$ cat src/rtl/seg7_bcd_decoder.sv
// rtl/seg7_bcd_decoder.sv - seven-segment bus to BCD decoder with stability filter and valid/ready output
// Optional feature macro: SEG7_DEC_DROP_ERR_EN (bus values holding an invalid digit are dropped, err_out tied 0)
module seg7_bcd_decoder #(
    parameter int NUM_DISP      = 1,
    parameter int STABLE_CYCLES = 4
) (
    input  logic                  clk,
    input  logic                  rst_n,
    input  logic [NUM_DISP*7-1:0] seg_in,
    output logic [NUM_DISP*4-1:0] bcd_out,
    output logic [NUM_DISP-1:0]   dash_out,
    output logic [NUM_DISP-1:0]   err_out,
    output logic                  out_valid,
    input  logic                  out_ready,
    output logic                  overrun
);
    localparam logic [6:0]            DASH     = 7'b1111110;
    localparam logic [7:0]            STABLE   = 8'(STABLE_CYCLES);
    localparam logic [NUM_DISP*7-1:0] BUS_DASH = {NUM_DISP{DASH}};

    typedef enum logic {IDLE, PEND} state_t;
    state_t state, state_nxt;

    logic [NUM_DISP*7-1:0] samp_q;
    logic [NUM_DISP*7-1:0] last_acc;
    logic [7:0]            cnt;
    logic [7:0]            cnt_nxt;
    logic                  changed;
    logic                  hit_q;
    logic                  qual;
    logic                  capture;
    logic [NUM_DISP*4-1:0] dec_bcd;
    logic [NUM_DISP-1:0]   dec_dash;
    logic [NUM_DISP-1:0]   dec_err;

    // Returns {err, dash, bcd} for one active-low a..g pattern.
    function automatic logic [5:0] decode_digit(input logic [6:0] pat);
        case (pat)
            7'b0000001: return {2'b00, 4'd0};
            7'b1001111: return {2'b00, 4'd1};
            7'b0010010: return {2'b00, 4'd2};
            7'b0000110: return {2'b00, 4'd3};
            7'b1001100: return {2'b00, 4'd4};
            7'b0100100: return {2'b00, 4'd5};
            7'b0100000: return {2'b00, 4'd6};
            7'b0001111: return {2'b00, 4'd7};
            7'b0000000: return {2'b00, 4'd8};
            7'b0000100: return {2'b00, 4'd9};
            DASH:       return {2'b01, 4'hF};
            default:    return {2'b10, 4'hE};
        endcase
    endfunction

    // Decode every digit of the sampled bus.
    always_comb begin
        dec_bcd  = '0;
        dec_dash = '0;
        dec_err  = '0;
        for (int i = 0; i < NUM_DISP; i++) begin
            {dec_err[i], dec_dash[i], dec_bcd[4*i +: 4]} = decode_digit(samp_q[7*i +: 7]);
        end
    end

    assign changed = (seg_in != samp_q);

    // Run-length counter of identical samples, saturating at the stability threshold.
    always_comb begin
        if (changed) begin
            cnt_nxt = 8'd1;
        end else if (cnt != STABLE) begin
            cnt_nxt = cnt + 8'd1;
        end else begin
            cnt_nxt = cnt;
        end
    end

    // Sample register, counter, and a flag marking the first cycle the counter sits at threshold.
    always_ff @(posedge clk or negedge rst_n) begin
        if (!rst_n) begin
            samp_q <= BUS_DASH;
            cnt    <= STABLE;
            hit_q  <= 1'b0;
        end else begin
            samp_q <= seg_in;
            cnt    <= cnt_nxt;
            hit_q  <= (cnt_nxt == STABLE) && ((cnt != STABLE) || changed);
        end
    end

`ifdef SEG7_DEC_DROP_ERR_EN
    assign qual = (cnt == STABLE) && (samp_q != last_acc) && !(|dec_err);
`else
    assign qual = (cnt == STABLE) && (samp_q != last_acc);
`endif
    assign capture = qual && ((state == IDLE) || out_ready);

    // FSM state register.
    always_ff @(posedge clk or negedge rst_n) begin
        if (!rst_n) begin
            state <= IDLE;
        end else begin
            state <= state_nxt;
        end
    end

    // FSM next state: a capture always leaves a value pending; a handshake without capture empties it.
    always_comb begin
        state_nxt = state;
        case (state)
            IDLE: if (capture) state_nxt = PEND;
            PEND: if (!capture && out_ready) state_nxt = IDLE;
            default: state_nxt = IDLE;
        endcase
    end

    // FSM outputs.
    always_comb begin
        out_valid = (state == PEND);
    end

    // Output data, last accepted bus value and the overrun pulse.
    always_ff @(posedge clk or negedge rst_n) begin
        if (!rst_n) begin
            bcd_out  <= {NUM_DISP{4'hF}};
            dash_out <= '1;
            last_acc <= BUS_DASH;
            overrun  <= 1'b0;
        end else begin
            overrun <= (state == PEND) && !out_ready && qual && hit_q;
            if (capture) begin
                bcd_out  <= dec_bcd;
                dash_out <= dec_dash;
                last_acc <= samp_q;
            end
        end
    end

`ifdef SEG7_DEC_DROP_ERR_EN
    assign err_out = '0;
`else
    logic [NUM_DISP-1:0] err_q;

    // Per-digit error flags travel with the captured data.
    always_ff @(posedge clk or negedge rst_n) begin
        if (!rst_n) begin
            err_q <= '0;
        end else if (capture) begin
            err_q <= dec_err;
        end
    end

    assign err_out = err_q;
`endif

endmodule

$ cat config.mk
export PLATFORM = asap7
export DESIGN_NAME = seg7_bcd_decoder
export DESIGN_NICKNAME = d
export VERILOG_FILES = /design/src/rtl/seg7_bcd_decoder.sv
export SDC_FILE = /design/constraint.sdc
export NUM_CORES = 1
export LEC_CHECK = 0
export BUFFER_PORTS_ARGS = -buffer_cell BUFx2_ASAP7_75t_R
export CAP_MARGIN = 0
export CORE_UTILIZATION = 63
export CORNER = BC
export CTS_CLUSTER_SIZE = 20
export DETAILED_ROUTE_END_ITERATION = 16
export PLACE_DENSITY = 0.85
export SYNTH_ARGS = -nofsm -noshare
export SYNTH_HDL_FRONTEND = slang
export SYNTH_SLANG_ARGS = --single-unit
$ cat constraint.sdc
# times in ps, capacitances in fF
create_clock -name clk -period 485 [get_ports clk]
set_input_delay 24.25 -clock clk [delete_from_list [all_inputs] [get_ports clk]]
set_output_delay 24.25 -clock clk [all_outputs]
set_load 3 [all_outputs]
==> results.cfg <==
[timing]
rsz0062_at_grt = false
finalClockSkew_ps = 2.918
fin_crit_sh = 0.5707
timing.fmax_mhz = 3613
finalSetupTns_ps = 0
min_period_ps = 276.8
tightest_slew_ps = 154.3
max-slew-margin-rel = 0.5178
finalHoldViolations = 0
whs_ps = 6.724
setup_violations = 0
slew_viol_final = 0

[synth]
synth_area_leaders = DFFASRHQNx1 (47%), XOR2x2 (11%), NAND2x1 (5.5%), OA21x2 (4.9%), AND3x1 (3.1%)
synth_warnings = 1
synthFlopType = DFFASRHQNx1
netlist_area_um2 = 25.22
synth_most_common_cell = DFFASRHQNx1
netlist_instances = 165
synth_top_area_frac = 0.4659
ys_ff_latch = 31
ys_types = 24
yosysTopAreaCell = DFFASRHQNx1
ys_seq_area_frac = 0.4659
ys_top_cells_by_count = DFFASRHQNx1 (31), INVx1 (18), XOR2x2 (17)
syn_avg_cell_area_um2 = 0.1529
synthArstFlopShare = 1.000

[critical_path]
cpPeakStageDelay_ps = 68
cp_max_fo = 24
required_ps = 508
critPathKind = flop to flop
worstPathArrival_ps = 300
crit_slowest_cell = OAI21x1
reg2reg_depth = 5
reg2reg_slack_ps = 208
setup.worst_path.end_class = flop
r2r_start = samp_q[4]
crit_chain = XOR2x1 > OR4x1 > OAI21x1 > AO31x2 > OA21x2
start_kind = flop
reg2reg_to = bcd_out[1]

[clock_tree]
clkTransAtPathRegs_ps = 19
cts_setup_buffers = 0
cts-root-buf = BUFx2
cts_inserted_buffers = 5
clock_sinks = 31
htreeDepth = 2
cts.path.max_buffers = 2
tritoncts = done
clk_latency_ps = 36

[die]
die_h_um = 8.327
design.core.area_um2 = 38.90
die_area_um2 = 69.34
start_util = 0.6484
ios = 18
rows = 23
die_w_um = 8.327

[drt]
wl_per_cell_um = 1.440
first_iter_violations = 32
vias_per_cell = 6.004
dr.pass1.iters = 2
drc = 0
vias = 1609
wl_um = 386
postRouteAntennaNets = 0

[power_and_ir_drop]
power_leakage_uw = 0.01619
power_density_nw_per_um2 = 4769
vdd_drop_max_v = 0.001622

[grt]
grt_use_total = 0.07647
grt_pass1_vias = 1504
grt_overflow = 0
grt_pass1_wl_um = 661
grt_max_degree = 32

[outcome]
outcome = finished, final reports clean

[min_path]
hold_class = primary input to asynchronous set/reset pin

[cells_and_area]
syn2layout_area_growth_pct = 16.88
drive_above_1_share = 0.3604
fillCellCount = 185
nNetsFinal = 233
diodes = 0

[flow_run]
maxCapViolCount = 0

[placed_design]
portBuffers = 17
place.detailed.hpwl_um = 280.1
gp_congestion = 0.5039
==> cell type report <==
cell class | instances | area, um2 | share of cell area
clock buffers | 6 | 0.4374 | 0.01484
repair buffers | 31 | 2.260 | 0.07666
well taps | 46 | 1.341 | 0.04550
inverters | 18 | 0.7873 | 0.02671
flip-flops and latches | 31 | 11.75 | 0.3986
multi-input cells | 105 | 11.55 | 0.3917
tie cells | 31 | 1.356 | 0.04599
==> per-stage QoR <==
stage	instance area, um2	setup WS [ps]	utilization	cells	total power [uW]
global placement	28.02	219.7	0.7204	248	93.93
global route	29.48	201.1	0.7579	268	144.6
CTS	29.48	211.3	0.7579	268	140.2
detailed placement	28.02	215.0	0.7204	248	94.21
floorplan	26.54	293.7	-	195	91.08
finish	29.48	208.2	0.7579	268	140.6
==> critical path: cells and delay by family (launching register included) <==
kind / cells / cell delay (ps)
XOR/XNOR: 1 / 28
AND/OR/NAND/NOR: 1 / 32
flip-flops: 1 / 67
AO/OA/AOI/OAI: 3 / 129
==> logic make-up (layout without fill, tap and decap cells) <==
kind of cell,Yosys count,after routing,synth area share
xor+xnor,18,18,0.1150
flops,31,31,0.4659
other cells,1,31,0.001734
compound gates,25,25,0.1098
simple gates,62,62,0.2329
buf+inv,28,55,0.07457
==> metal layers <==
metal  vias to the layer above  GRT usage  wire, um
M1                         622          -         -
M7                           -          0         0
M3                          78     0.1533       198
M4                          15    0.03720        34
M6                           0          0         0
M5                           0    0.02498        10
M2                         894     0.1603       144
==> placed cells by master (no fill, tap or decap) <==
master / instances
BUFx2: 37
DFFASRHQNx1: 31
TIEHIx1: 31
INVx1: 18
XOR2x2: 17
NAND2x1: 16
OA21x2: 12
AND3x1: 9
AND4x1: 6
OR2x2: 6
AND2x2: 6
OR4x1: 5
OAI21x1: 5
OR3x1: 5
NOR2x1: 5
AO21x1: 3
AND5x1: 3
AOI21x1: 3
AND5x2: 1
XOR2x1: 1
AO31x2: 1
AO32x1: 1
==> state kept, by name (all words and copies together), names as in the netlist <==
signal,cells
overrun,1
hit_q,1
err_out,1
out_valid,1
bcd_out,4
dash_out,1
cnt,8
samp_q,7
last_acc,7
==> report_power, final <==
group	internal, uW	leakage [uW]	switching, uW	total, uW
combinational	10.1	0.0123	9.08	19.2
clock	16.5	0.000261	29.3	45.9
sequential	71.9	0.00365	3.62	75.5
==> timing repair <==
action,CTS,global route
endpoints found under the hold margin,7,0
gates resized for setup,0,0
hold buffers,14,0
==> worst max path at each step <==
| stage | cells after the start | start | to |
|---|---|---|---|
| 4_1_cts | 5 | samp_q[4] | bcd_out[1] |
| 3_3_place_gp | 5 | samp_q[4] | bcd_out[1] |
| 3_5_place_dp | 5 | samp_q[4] | bcd_out[1] |
| 6_report | 5 | samp_q[4] | bcd_out[1] |
| 2_1_floorplan | 5 | cnt[0] | hit_q |
| 5_1_grt | 5 | samp_q[0] | bcd_out[1] |
Note: power is estimated with default switching activity, not from simulation.
